==> src/rtl/AluCtrlSig_pkg.sv <==
// AluCtrlSig_pkg
// Shared constants for the small MIPS-like core and its instruction feeder:
// primary opcodes, ALU function codes, architectural register numbers, the
// canonical NOP encoding and the feeder's FSM state type.
package AluCtrlSig_pkg;

  // Primary opcodes (instruction bits [31:26])
  localparam logic [5:0] OP_RTYPE = 6'h00;
  localparam logic [5:0] OP_J     = 6'h02;
  localparam logic [5:0] OP_BEQ   = 6'h04;
  localparam logic [5:0] OP_ADDI  = 6'h08;
  localparam logic [5:0] OP_LW    = 6'h23;
  localparam logic [5:0] OP_SW    = 6'h2B;

  // R-type function codes (instruction bits [5:0])
  localparam logic [5:0] FN_SLL   = 6'h00;
  localparam logic [5:0] FN_ADD   = 6'h20;
  localparam logic [5:0] FN_SUB   = 6'h22;
  localparam logic [5:0] FN_AND   = 6'h24;
  localparam logic [5:0] FN_OR    = 6'h25;

  // Architectural register numbers
  localparam logic [4:0] REG_ZERO = 5'd0;
  localparam logic [4:0] REG_AT   = 5'd1;
  localparam logic [4:0] REG_SP   = 5'd29;
  localparam logic [4:0] REG_RA   = 5'd31;

  // sll $0,$0,0 encodes as all zeros; this is what the core sees when the
  // feeder has nothing to issue.
  localparam logic [31:0] NOP_INST = 32'h0000_0000;

  // Feeder issue FSM
  typedef enum logic [1:0] {
    IDLE  = 2'd0,
    ISSUE = 2'd1,
    GAP   = 2'd2
  } feeder_state_t;

endpackage

==> src/rtl/inst_feeder_sync_fifo.sv <==
// sync_fifo
// Single-clock FIFO holding instructions for the feeder. The head entry is
// presented combinationally on rd_data; it is only meaningful when count != 0.
// A word written into an empty FIFO becomes visible at the head after the
// write edge, so there is no fall-through path from wr_data to rd_data.
//
// Ports:
//   clk, reset_n   clock / async active-low reset
//   flush          synchronous clear of pointers and count (wins over push/pop)
//   push, wr_data  enqueue request and data (ignored when full)
//   pop            dequeue request (ignored when empty)
//   rd_data        current head entry
//   count          registered occupancy, 0..DEPTH
module sync_fifo
  import AluCtrlSig_pkg::*;
#(
  parameter int IW    = 32,
  parameter int DEPTH = 8
) (
  input  logic                   clk,
  input  logic                   reset_n,
  input  logic                   flush,
  input  logic                   push,
  input  logic [IW-1:0]          wr_data,
  input  logic                   pop,
  output logic [IW-1:0]          rd_data,
  output logic [$clog2(DEPTH):0] count
);

  localparam int AW = $clog2(DEPTH);
  localparam logic [AW:0] FULL = (AW + 1)'(DEPTH);

  logic [IW-1:0] mem_q [DEPTH];
  logic [AW-1:0] wr_ptr_q, wr_ptr_d;
  logic [AW-1:0] rd_ptr_q, rd_ptr_d;
  logic [AW:0]   count_q, count_d;
  logic          push_ok, pop_ok;

  // Guard against misuse at the boundaries; flush suppresses both sides.
  assign push_ok = push && (count_q != FULL) && !flush;
  assign pop_ok  = pop && (count_q != '0) && !flush;

  // Pointers are AW bits wide and DEPTH is a power of two, so the natural
  // overflow of the increment is the modulo-DEPTH wrap.
  always_comb begin
    wr_ptr_d = wr_ptr_q;
    rd_ptr_d = rd_ptr_q;
    count_d  = count_q;
    if (flush) begin
      wr_ptr_d = '0;
      rd_ptr_d = '0;
      count_d  = '0;
    end else begin
      if (push_ok) wr_ptr_d = wr_ptr_q + AW'(1);
      if (pop_ok)  rd_ptr_d = rd_ptr_q + AW'(1);
      case ({push_ok, pop_ok})
        2'b10:   count_d = count_q + (AW + 1)'(1);
        2'b01:   count_d = count_q - (AW + 1)'(1);
        default: count_d = count_q;
      endcase
    end
  end

  always_ff @(posedge clk or negedge reset_n) begin
    if (!reset_n) begin
      wr_ptr_q <= '0;
      rd_ptr_q <= '0;
      count_q  <= '0;
    end else begin
      wr_ptr_q <= wr_ptr_d;
      rd_ptr_q <= rd_ptr_d;
      count_q  <= count_d;
    end
  end

  // Storage carries no reset: contents are only read below count.
  always_ff @(posedge clk) begin
    if (push_ok) mem_q[wr_ptr_q] <= wr_data;
  end

  assign rd_data = mem_q[rd_ptr_q];
  assign count   = count_q;

endmodule

==> src/rtl/inst_feeder.sv <==
// inst_feeder
// Queues instructions loaded by a host and issues them, one per decision,
// onto the registered cpu inst port. After every issued instruction it
// inserts a configurable number of NOP cycles (cfg_gap, latched at issue).
//
// Handshake: a load transfers on a rising edge where wr_valid && wr_ready.
// wr_ready depends only on the registered occupancy (count < DEPTH), never on
// a same-cycle pop. wr_valid while !wr_ready drops the word and sets the
// sticky ovf flag. flush overrides any same-cycle load and never sets ovf.
//
// Ports:
//   clk, reset_n          clock / async active-low reset
//   wr_valid, wr_data     load request and instruction
//   wr_ready              load can be accepted
//   run                   issue enable, sampled at each issue decision
//   flush                 synchronous clear of queue and issue state
//   cfg_gap               NOP cycles after each issued instruction
//   inst, inst_valid      registered instruction (NOP = 0 when not valid)
//   count                 queue occupancy
//   issued                issued-instruction counter (wraps at 16 bits)
//   ovf                   sticky overflow flag
//   dbg_state             current issue FSM state (feeder_state_t encoding)
module inst_feeder
  import AluCtrlSig_pkg::*;
#(
  parameter int IW    = 32,
  parameter int DEPTH = 8,
  parameter int GW    = 3
) (
  input  logic                   clk,
  input  logic                   reset_n,
  input  logic                   wr_valid,
  input  logic [IW-1:0]          wr_data,
  output logic                   wr_ready,
  input  logic                   run,
  input  logic                   flush,
  input  logic [GW-1:0]          cfg_gap,
  output logic [IW-1:0]          inst,
  output logic                   inst_valid,
  output logic [$clog2(DEPTH):0] count,
  output logic [15:0]            issued,
  output logic                   ovf,
  output logic [1:0]             dbg_state
);

  localparam int CW = $clog2(DEPTH) + 1;
  localparam logic [CW-1:0] FULL = CW'(DEPTH);
  localparam logic [IW-1:0] NOP  = IW'(NOP_INST);

  feeder_state_t state_q, state_d;
  logic [GW-1:0] gap_cnt_q, gap_cnt_d;
  logic [GW-1:0] gap_lat_q, gap_lat_d;
  logic [IW-1:0] inst_q, inst_d;
  logic          inst_valid_q, inst_valid_d;
  logic [15:0]   issued_q, issued_d;
  logic          ovf_q, ovf_d;

  logic [CW-1:0] fifo_count;
  logic [IW-1:0] fifo_head;
  logic          push, pop, decide;

  assign wr_ready = (fifo_count < FULL);
  assign push     = wr_valid && wr_ready && !flush;
  assign ovf_d    = ovf_q | (wr_valid && !wr_ready && !flush);

  sync_fifo #(
    .IW    (IW),
    .DEPTH (DEPTH)
  ) u_fifo (
    .clk     (clk),
    .reset_n (reset_n),
    .flush   (flush),
    .push    (push),
    .wr_data (wr_data),
    .pop     (pop),
    .rd_data (fifo_head),
    .count   (fifo_count)
  );

  // Next-state / output logic. "decide" marks the cycles in which a new
  // instruction may be issued; everything else holds NOP.
  always_comb begin
    state_d      = state_q;
    gap_cnt_d    = gap_cnt_q;
    gap_lat_d    = gap_lat_q;
    inst_d       = NOP;
    inst_valid_d = 1'b0;
    issued_d     = issued_q;
    pop          = 1'b0;
    decide       = 1'b0;

    if (flush) begin
      state_d   = IDLE;
      gap_cnt_d = '0;
    end else begin
      case (state_q)
        IDLE: decide = 1'b1;
        ISSUE: begin
          if (gap_lat_q == '0) begin
            decide = 1'b1;
          end else begin
            // This cycle is the first NOP of the gap; GAP supplies the rest.
            gap_cnt_d = gap_lat_q;
            state_d   = GAP;
          end
        end
        GAP: begin
          if (gap_cnt_q > GW'(1)) gap_cnt_d = gap_cnt_q - GW'(1);
          else                    decide    = 1'b1;
        end
        default: state_d = IDLE;
      endcase

      if (decide) begin
        gap_cnt_d = '0;
        if (run && (fifo_count != '0)) begin
          pop          = 1'b1;
          inst_d       = fifo_head;
          inst_valid_d = 1'b1;
          issued_d     = issued_q + 16'd1;
          gap_lat_d    = cfg_gap;
          state_d      = ISSUE;
        end else begin
          state_d = IDLE;
        end
      end
    end
  end

  always_ff @(posedge clk or negedge reset_n) begin
    if (!reset_n) begin
      state_q      <= IDLE;
      gap_cnt_q    <= '0;
      gap_lat_q    <= '0;
      inst_q       <= NOP;
      inst_valid_q <= 1'b0;
      issued_q     <= '0;
      ovf_q        <= 1'b0;
    end else begin
      state_q      <= state_d;
      gap_cnt_q    <= gap_cnt_d;
      gap_lat_q    <= gap_lat_d;
      inst_q       <= inst_d;
      inst_valid_q <= inst_valid_d;
      issued_q     <= issued_d;
      ovf_q        <= ovf_d;
    end
  end

  assign inst       = inst_q;
  assign inst_valid = inst_valid_q;
  assign count      = fifo_count;
  assign issued     = issued_q;
  assign ovf        = ovf_q;
  assign dbg_state  = state_q;

endmodule
==> config.mk <==
export PLATFORM = asap7
export DESIGN_NAME = inst_feeder
export DESIGN_NICKNAME = d
export VERILOG_FILES = /design/src/rtl/AluCtrlSig_pkg.sv /design/src/rtl/inst_feeder_sync_fifo.sv /design/src/rtl/inst_feeder.sv
export SDC_FILE = /design/constraint.sdc
export NUM_CORES = 1
export LEC_CHECK = 0
export ABC_AREA = 1
export BUFFER_PORTS_ARGS = -buffer_cell BUFx4_ASAP7_75t_R
export CORE_ASPECT_RATIO = 1.5
export CORE_UTILIZATION = 45
export CORNER = WC
export DETAILED_ROUTE_END_ITERATION = 10
export SLEW_MARGIN = 10
export SYNTH_ARGS = -nofsm -noshare
export SYNTH_HDL_FRONTEND = slang
export SYNTH_SLANG_ARGS = --single-unit
==> constraint.sdc <==
# times in ps, capacitances in fF
create_clock -name clk -period 1220 [get_ports clk]
set_input_delay 122 -clock clk [delete_from_list [all_inputs] [get_ports clk]]
set_output_delay 122 -clock clk [all_outputs]
set_load 10 [all_outputs]
; Yosys cells after proc, flatten, opt, wreduce, memory -nomap -nowiden
; Memory sizes are Yosys's and may differ from the RTL's.
; Cells that the tools add are included.
; W data, S select, Z words.
[op_classes]
add_sub_neg = 6
multipliers = 0
n_div = 0
magnitude_cmp = 2
n_eq_ne = 8
shifts = 0
n_mux = 28
bitwise = 2
n_reduce_logical = 22
[ops]
columns = op, count
row1 = $mux W32, 3
row2 = $mux W3, 8
row3 = $add A16 B1 Y16 const B, 1
row4 = $ne A4 B4 Y1 const B, 3
row5 = $logic_and A1 B1 Y1, 9
row6 = $mux W1, 9
row7 = $pmux W4 S2, 1
row8 = $reduce_bool A4 Y1, 2
row9 = $add A3 B1 Y3 const B, 2
row10 = $mux W2, 3
row11 = $pmux W3 S2, 1
row12 = $reduce_and A3 Y1, 2
row13 = $add A4 B1 Y4 const B, 1
row14 = $eq A2 B1 Y1 const B, 2
row15 = $eq A2 B2 Y1 const B, 2
row16 = $lt A4 B4 Y1 const B, 1
row17 = $mux W4, 1
row18 = $pmux W2 S2, 1
row19 = $reduce_bool A2 Y1, 2
row20 = $sub A4 B1 Y4 const B, 1
row21 = $gt A3 B1 Y1 const B, 1
row22 = $logic_not A3 Y1, 1
row23 = $ne A3 B1 Y1 const B, 1
row24 = $pmux W1 S3, 1
row25 = other kinds (8), 9
[word_totals]
regBits = 68
latch_bits = 0
mem_bits_rw = 256
romBits = 0
in_bits = 40
word_cells = 79
n_memories = 1
[mem_list]
columns = name, depth, word_bits, rd, rd_ports_with_merged_regs, write_ports, line_no
row1 = u_fifo.mem_q, 8, 32, 1, 0, 1, inst_feeder_sync_fifo.sv:33  ; logic [IW-1:0] mem_q [DEPTH];

; Longest topological paths before layout
; Gate-level depths: netlist of run 1.
[logic_depth]
word_depth = 11
depth_mapped = 10
depth_no_buf = 10

; By module
; From an unflattened synthesis of run 1, not the netlist that was laid out.
[unflattened]
hier_cells = 1591
hier_area_um2 = 223.322
[modules_own_cells]
columns = module, n_inst, cells_per_inst, area_per_inst_um2
row1 = sync_fifo, 1, 1347, 185.939
row2 = inst_feeder, 1, 244, 37.383

; Least setup slack after synthesis of run 1
; OpenSTA, ideal clock, no wires.
[synth_timing]
path_type = register -> register
from = register u_fifo.count_q[3], in the netlist u_fifo.count[3]
to = register u_fifo.count_q[2], in the netlist u_fifo.count[2]
t_arrival_ps = 569.6
path_slack_ps = 614.0
stages_incl_launch_ff = 10
path_buffers = 0
period_less_slack_ps = 606.0
cell_sequence = DFFASRHQNx1 > INVx2 > NOR2x2 > INVx1 > NAND2x2 > INVx2 > FAx1 > XNOR2x2 > XOR2x2 > AO22x1
[synth_via]
elab_chain_cells = 10
word_cells_on_any_way = 18
[synth_lines]
columns = element, line_no
row1 = "start, declared", inst_feeder_sync_fifo.sv:36  ; logic [AW:0] count_q, count_d;
row2 = "start signal, assigned", inst_feeder_sync_fifo.sv:72  ; count_q <= count_d;
row3 = $reduce_bool A4 Y1, "inst_feeder_sync_fifo.sv:41, inst_feeder.sv:116"
row4 = $logic_and A1 B1 Y1, inst_feeder.sv:116  ; if (run && (fifo_count != '0)) begin
row5 = $mux W1, inst_feeder.sv:116
row6 = $mux W1, inst_feeder.sv:114  ; if (decide) begin
row7 = $mux W1, inst_feeder.sv:92  ; if (flush) begin
row8 = $logic_and A1 B1 Y1 (2 in a row), inst_feeder_sync_fifo.sv:41  ; assign pop_ok = pop && (count_q != '0) && !flush;
row9 = $eq A2 B1 Y1 / $eq A2 B2 Y1 (equally long branches), inst_feeder_sync_fifo.sv:56  ; case ({push_ok, pop_ok})
row10 = $pmux W4 S2, inst_feeder_sync_fifo.sv:56
row11 = $mux W4, inst_feeder_sync_fifo.sv:49  ; if (flush) begin
; Several ways; a longest one is shown, not always the timed one.
; A chain may end at the register's enable or synchronous reset.

; Worst setup path after layout of run 1
[layout_timing]
from = register gap_cnt_q[1]
to = register inst_q[17], in the netlist inst[17]
[layout_via]
elab_chain_cells = 6
[layout_lines]
columns = element, line_no
row1 = "start, declared", inst_feeder.sv:51  ; logic [GW-1:0] gap_cnt_q, gap_cnt_d;
row2 = "start signal, assigned", inst_feeder.sv:141  ; gap_cnt_q <= gap_cnt_d;
row3 = $gt A3 B1 Y1, inst_feeder.sv:108  ; if (gap_cnt_q > GW'(1)) gap_cnt_d = gap_cnt_q - GW'(1);
row4 = $mux W1, inst_feeder.sv:108
row5 = $pmux W1 S3, inst_feeder.sv:96  ; case (state_q)
row6 = $mux W1, inst_feeder.sv:92
row7 = $mux W32, inst_feeder.sv:114
row8 = $mux W32, inst_feeder.sv:92
row9 = via inst_d[17], inst_feeder.sv:53  ; logic [IW-1:0] inst_q, inst_d;
row10 = "end signal, assigned", inst_feeder.sv:143  ; inst_q <= inst_d;
row11 = "end, declared", inst_feeder.sv:53
; The timed path passes the listed nets, and every way through them passes these cells. The select of a mux whose other input is x is not followed.

==> results of run 1 <==
==> critical path, cell delays in order, from the launching register on <==
cell and delay, ps:
DFFASRHQNx1 103, AND2x2 40, AO21x1 32, OAI21x1 35, NOR2x2 94, INVx2 114, BUFx2 127, AOI211x1 41
==> kinds of logic after synthesis <==
family                     count (synthesis)  synth area share (%)
AOI/OAI and AO/OA                        583                  27.4
xor gates and xnor gates                  18                  1.34
buffers and inverters                    220                  8.38
and+or+nand+nor                          393                  16.3
DFF                                      324                  46.5
adders and majority gates                  1                0.0946
other                                      1                0.0203
==> stage by stage <==
stage	total power [W]	instances	setup WS, ps
after floorplan	0.000708	1607	614
after global placement	0.000748	1805	541
after detailed placement	0.000750	1807	534
after CTS	0.000931	1839	574
after global routing	0.000957	1839	545
final	0.000925	1839	577
==> sequential cells by signal, summed over array words and instances, names as in the netlist <==
| signal | count |
|---|---|
| gap_lat_q | 3 |
| u_fifo.count | 4 |
| u_fifo.wr_ptr_q | 3 |
| u_fifo.rd_ptr_q | 3 |
| dbg_state | 2 |
| ovf | 1 |
| inst_valid | 1 |
| inst | 32 |
| gap_cnt_q | 3 |
| u_fifo.mem_q | 256 |
| issued | 16 |
==> routing by layer <==
metal	track usage (%)	part of all wire, %
M7	0	0
M6	0	0
M5	1.54	1.9
M4	1.57	6.5
M3	19.2	51
M2	20.2	40
==> final timing paths <==
check / start / endpoint / cells past startpoint
max: gap_cnt_q[1] / inst[17] / 7
min: reset_n / inst[16] / 1
max reg2reg: gap_cnt_q[1] / inst[17] / 7
min reg2reg: ovf / ovf / 1
max in group asynchronous: reset_n / gap_lat_q[0] / 2
min in group clk: cfg_gap[1] / gap_lat_q[1] / 2
==> cell type report <==
type                    count  area (µm²)
tie cells                  68        2.97
repair buffers            114        11.9
fillers                  2462         245
clock inverters             5       0.423
inverters                 108        4.94
multi-input cells         995        97.3
clock buffers              27        7.22
well taps                 198        5.77
flip-flops and latches    324         100
==> power by group <==
group          total [W]  leakage [nW]  switching (W)  internal [W]
clock network   0.000184           161      0.0000854     0.0000985
registers       0.000409           988      0.0000471      0.000360
logic           0.000333          1720       0.000162      0.000169
==> synthesized netlist by cell type (2+ instances only) <==
master / n / area share (%)
OA21x2: 324 / 15
NAND2x1: 295 / 12
DFFHQNx1: 256 / 35
AO21x1: 213 / 8.6
INVx1: 102 / 2.1
DFFASRHQNx1: 68 / 12
BUFx2: 57 / 1.9
AND3x1: 42 / 1.7
AOI211x1: 32 / 2.6
NOR2x1: 23 / 0.93
BUFx3: 22 / 0.89
BUFx12f: 21 / 2.6
XOR2x2: 17 / 1.3
OR3x1: 11 / 0.45
BUFx6f: 8 / 0.54
AND2x2: 7 / 0.28
OAI21x1: 7 / 0.38
BUFx4f: 4 / 0.22
INVx2: 4 / 0.11
AO22x1: 3 / 0.18
NAND3x1: 3 / 0.22
AND2x4: 2 / 0.14
NAND2x2: 2 / 0.14
NOR2x2: 2 / 0.14
NOR3x1: 2 / 0.15
OAI22x1: 2 / 0.14
==> run_results.csv, run 1 <==
group,metric,value,unit
layout,layout_commonest_cell,"OA21x2",
clocking,cts.sinks,324,
routing,drt-m2-wl,1.67,mm
sta,hold_viol_final,0,
global_routing,grt_pass1_vias,12400,
sta,rsz0062_at_grt,"false",
global_routing,overflow,0,
clocking,cts_tree,"done",
placement,portBuffers,96,
pwr,power.density,4010,nW/µm²
routing,drc_errors,0,
placement,post_dp_cell_area,223,µm²
clocking,clkSlewWorstSetupHoldPaths,25,ps
logic_synthesis,netlist_instances,1540,
clocking,clock_latency,126,ps
routing,route.vias.total,13300,
floorplan,fp.dieW,19.9,µm
floorplan,die_area,573,µm²
layout,antenna_cells,0,
sta,setup_violations,0,
routing,firstDrtPassIters,4,
sta,skew,11.6,ps
sta,setup_tns,0,ps
floorplan,ios,97,
clocking,cts_setup_buffers,0,
floorplan,initial_core_util,45.3,%
worst_setup_path,reg2reg_slack,577,ps
routing,m4_length,268,µm
floorplan,die_h,28.8,µm
logic_synthesis,synth_seq_cells,324,
clocking,clock-root-buffer,"BUFx8",
logic_synthesis,syn_area,216,µm²
sta,slew_headroom,20.5,%
global_routing,grt_pass1_wl,6.50,mm
sta,hold_ws,33.4,ps
logic_synthesis,syn_avg_cell_area,0.140,µm²
worst_setup_path,cp_max_fo,25,
clocking,htree_levels,1,
logic_synthesis,synth_ff_type,"DFFHQNx1",
layout,post-route-util,48.5,%
floorplan,coreArea,476,µm²
sta,fmax,1550,MHz
routing,wire_per_inst,2.25,µm
layout,fin_area,231,µm²
layout,final_cell_mix,"OA21x2, NAND2x1, DFFHQNx1",
clocking,clockBufferDepth,3,
placement,place.gp.congestion,0.539,
layout,areaGrowthSynthToFinish,6.98,%
worst_setup_path,start_kind,"register",
sta,min_period,643,ps
sta,slew_violations,0,
placement,post-dp-hpwl,2.32,mm
routing,dr_wl_m3,2.13,mm
routing,viasPerCell,7.22,
sta,tightest_slew,254,ps
sta,fin_crit_sh,52.7,%
floorplan,fp-row-count,99,
logic_synthesis,yosysWarnings,1,
hold_path,holdCritPathClass,"in -> async",
global_routing,grt_max_degree,86,
pwr,ir_drop,1320,µV
clocking,cts_resized,0,
worst_setup_path,crit_required,1300,ps
layout,drive_gt1_share,31.1,%
pwr,static-leakage-power,2870,nW
flow_run,drv_cap,0,
worst_setup_path,end_kind,"register",
routing,ant_nets,0,
clocking,hold_buffers,0,
routing,drt_iter0_drc,197,
layout,fin_nets,1670,
worst_setup_path,criticalPathCategory,"reg -> reg",
worst_setup_path,worstPathArrival,723,ps
global_routing,track_usage,8.79,%
run_status,status,"finished, final reports clean",
routing,routed_wl,4.15,mm
logic_synthesis,synth.yosys.seq_area_share,46.5,%
logic_synthesis,synth_async_sr_flop_share,21.0,%
clocking,cts_buffers,18,
logic_synthesis,yosysUniqueCellTypes,37,
No activity file was read; power rests on OpenSTA's default activity.
==> inputs of run 2 (changes only) <==
==> constraint.sdc (replaced) <==
# times in ps, capacitances in fF
create_clock -name clk -period 598 [get_ports clk]
set_input_delay 59.8 -clock clk [delete_from_list [all_inputs] [get_ports clk]]
set_output_delay 59.8 -clock clk [all_outputs]
set_load 10 [all_outputs]
==> run_results.csv, run 2 (synthesis results as in run 1) <==
group,metric,value,unit
clocking,cts_buffers,19,
layout,fin_nets,1725,
floorplan,coreArea,476,µm²
sta,hold_ws,11.3,ps
routing,ant_nets,0,
flow_run,drv_cap,0,
global_routing,grt_pass1_vias,12700,
pwr,p_total,0.00189,W
worst_setup_path,crit_required,698,ps
global_routing,overflow,0,
clocking,cts.sinks,324,
layout,largest_reg_flops,256,
sta,skew,12.7,ps
clocking,clkSlewWorstSetupHoldPaths,23,ps
clocking,cts_tree,"done",
layout,antenna_cells,0,
sta,min_period,515,ps
layout,layout_commonest_cell,"OA21x2",
worst_setup_path,end_kind,"register",
routing,routed.top_layer,"M5",
clocking,clock-root-buffer,"BUFx8",
sta,hold_viol_final,0,
sta,tightest_slew,244,ps
layout,drive_gt1_share,33.4,%
pwr,power.density,8040,nW/µm²
sta,setup_tns,0,ps
worst_setup_path,reg2reg_slack,83,ps
global_routing,grt_pass1_wl,6.56,mm
routing,m4_length,265,µm
global_routing,track_usage,8.76,%
clocking,clock_latency,127,ps
worst_setup_path,criticalPathCategory,"reg -> reg",
floorplan,die_h,28.8,µm
clocking,htree_levels,1,
clocking,clockBufferDepth,3,
layout,finalNonFillerCells,1895,
sta,rsz0062_at_grt,"false",
routing,route.vias.total,13500,
layout,areaGrowthSynthToFinish,8.91,%
layout,final_cell_mix,"OA21x2, NAND2x1, DFFHQNx1",
worst_setup_path,start_kind,"register",
layout,fillerInstances,2441,
routing,firstDrtPassIters,3,
run_status,status,"finished, final reports clean",
sta,slew_headroom,23.6,%
floorplan,ios,97,
routing,routed_wl,4.14,mm
routing,viasPerCell,7.11,
routing,drc_errors,0,
routing,drt-m2-wl,1.69,mm
placement,dp_cells,1817,
layout,top_register,"u_fifo.mem_q",
sta,slew_violations,0,
global_routing,grt_max_degree,65,
worst_setup_path,worstPathArrival,615,ps
routing,wire_per_inst,2.19,µm
sta,setup_violations,0,
placement,portBuffers,96,
floorplan,fp-row-count,99,
sta,fin_crit_sh,86.2,%
placement,post-dp-hpwl,2.39,mm
floorplan,fp.dieW,19.9,µm
floorplan,initial_core_util,45.3,%
pwr,ir_drop,2830,µV
routing,dr_wl_m3,2.11,mm
floorplan,die_area,573,µm²
routing,drt_iter0_drc,190,
pwr,static-leakage-power,2930,nW
hold_path,holdCritPathClass,"in -> reg",
placement,place.gp.congestion,0.529,
sta,fmax,1940,MHz
worst_setup_path,cp_max_fo,6,
## run 2: changes by cell type in the layout (fill, tap and decap cells not counted), moves of 2 or more
cell / before / now
BUFx5: 6 / 8
BUFx3: 0 / 6
BUFx2: 6 / 56
BUFx10: 4 / 1
## run 2: worst max-delay path, stage by stage (launching register included)
cell and delay (ps):
DFFASRHQNx1 107, AND2x2 45, AO21x1 36, OAI21x1 27, NOR2x2 34, NAND2x2 35
INVx2 23, FAx1 36, XNOR2x2 65, XOR2x2 49, AO22x1 32
## run 2: metal layers
metal  vias to the layer above  track usage (%)
M7                           -                0
M6                           0                0
M5                           0             1.50
M4                          63             1.18
M3                         495             18.9
M2                        7606             20.9
M1                        5315                -
## run 2: where the power goes
part	leakage, nW	internal (W)	switching, W	total, W
Sequential	988	0.000736	0.0000955	0.000832
Combinational	1780	0.000350	0.000332	0.000685
Clock	160	0.000194	0.000180	0.000374
## run 2: worst paths after layout
kind	start	depth (start not counted)	end
setup reg to reg	gap_cnt_q[2]	10	u_fifo.count[2]
hold reg to reg	ovf	1	ovf
setup / recovery	gap_cnt_q[2]	10	u_fifo.count[2]
max in group asynchronous	reset_n	4	gap_cnt_q[2]
min in group asynchronous	reset_n	3	inst[18]
hold / removal	flush	4	u_fifo.rd_ptr_q[0]
## run 2: what timing repair did
action,in CTS,in global routing
setup buffers,0,0
resized for setup,0,0
hold buffers,44,0
endpoints found under the hold margin,310,0
## run 2: cell type report
class,count,area [µm²],area share (%)
sequential,324,100,42.7
multi-input combinational,995,97.3,41.4
timing repair buffer,168,15.8,6.74
clock buffer,27,6.88,2.93
tap,198,5.77,2.46
inverter,108,4.96,2.11
tie,68,2.97,1.27
clock inverter,7,0.933,0.397
## run 2: stage by stage
stage	util [%]	worst slack [ps]	cell area [µm²]
2_1_floorplan	-	8.12	219
3_3_place_gp	47.0	83.1	224
3_5_place_dp	47.0	79.3	224
4_1_cts	49.3	79.3	235
5_1_grt	49.3	60.2	235
6_report	49.3	82.8	235
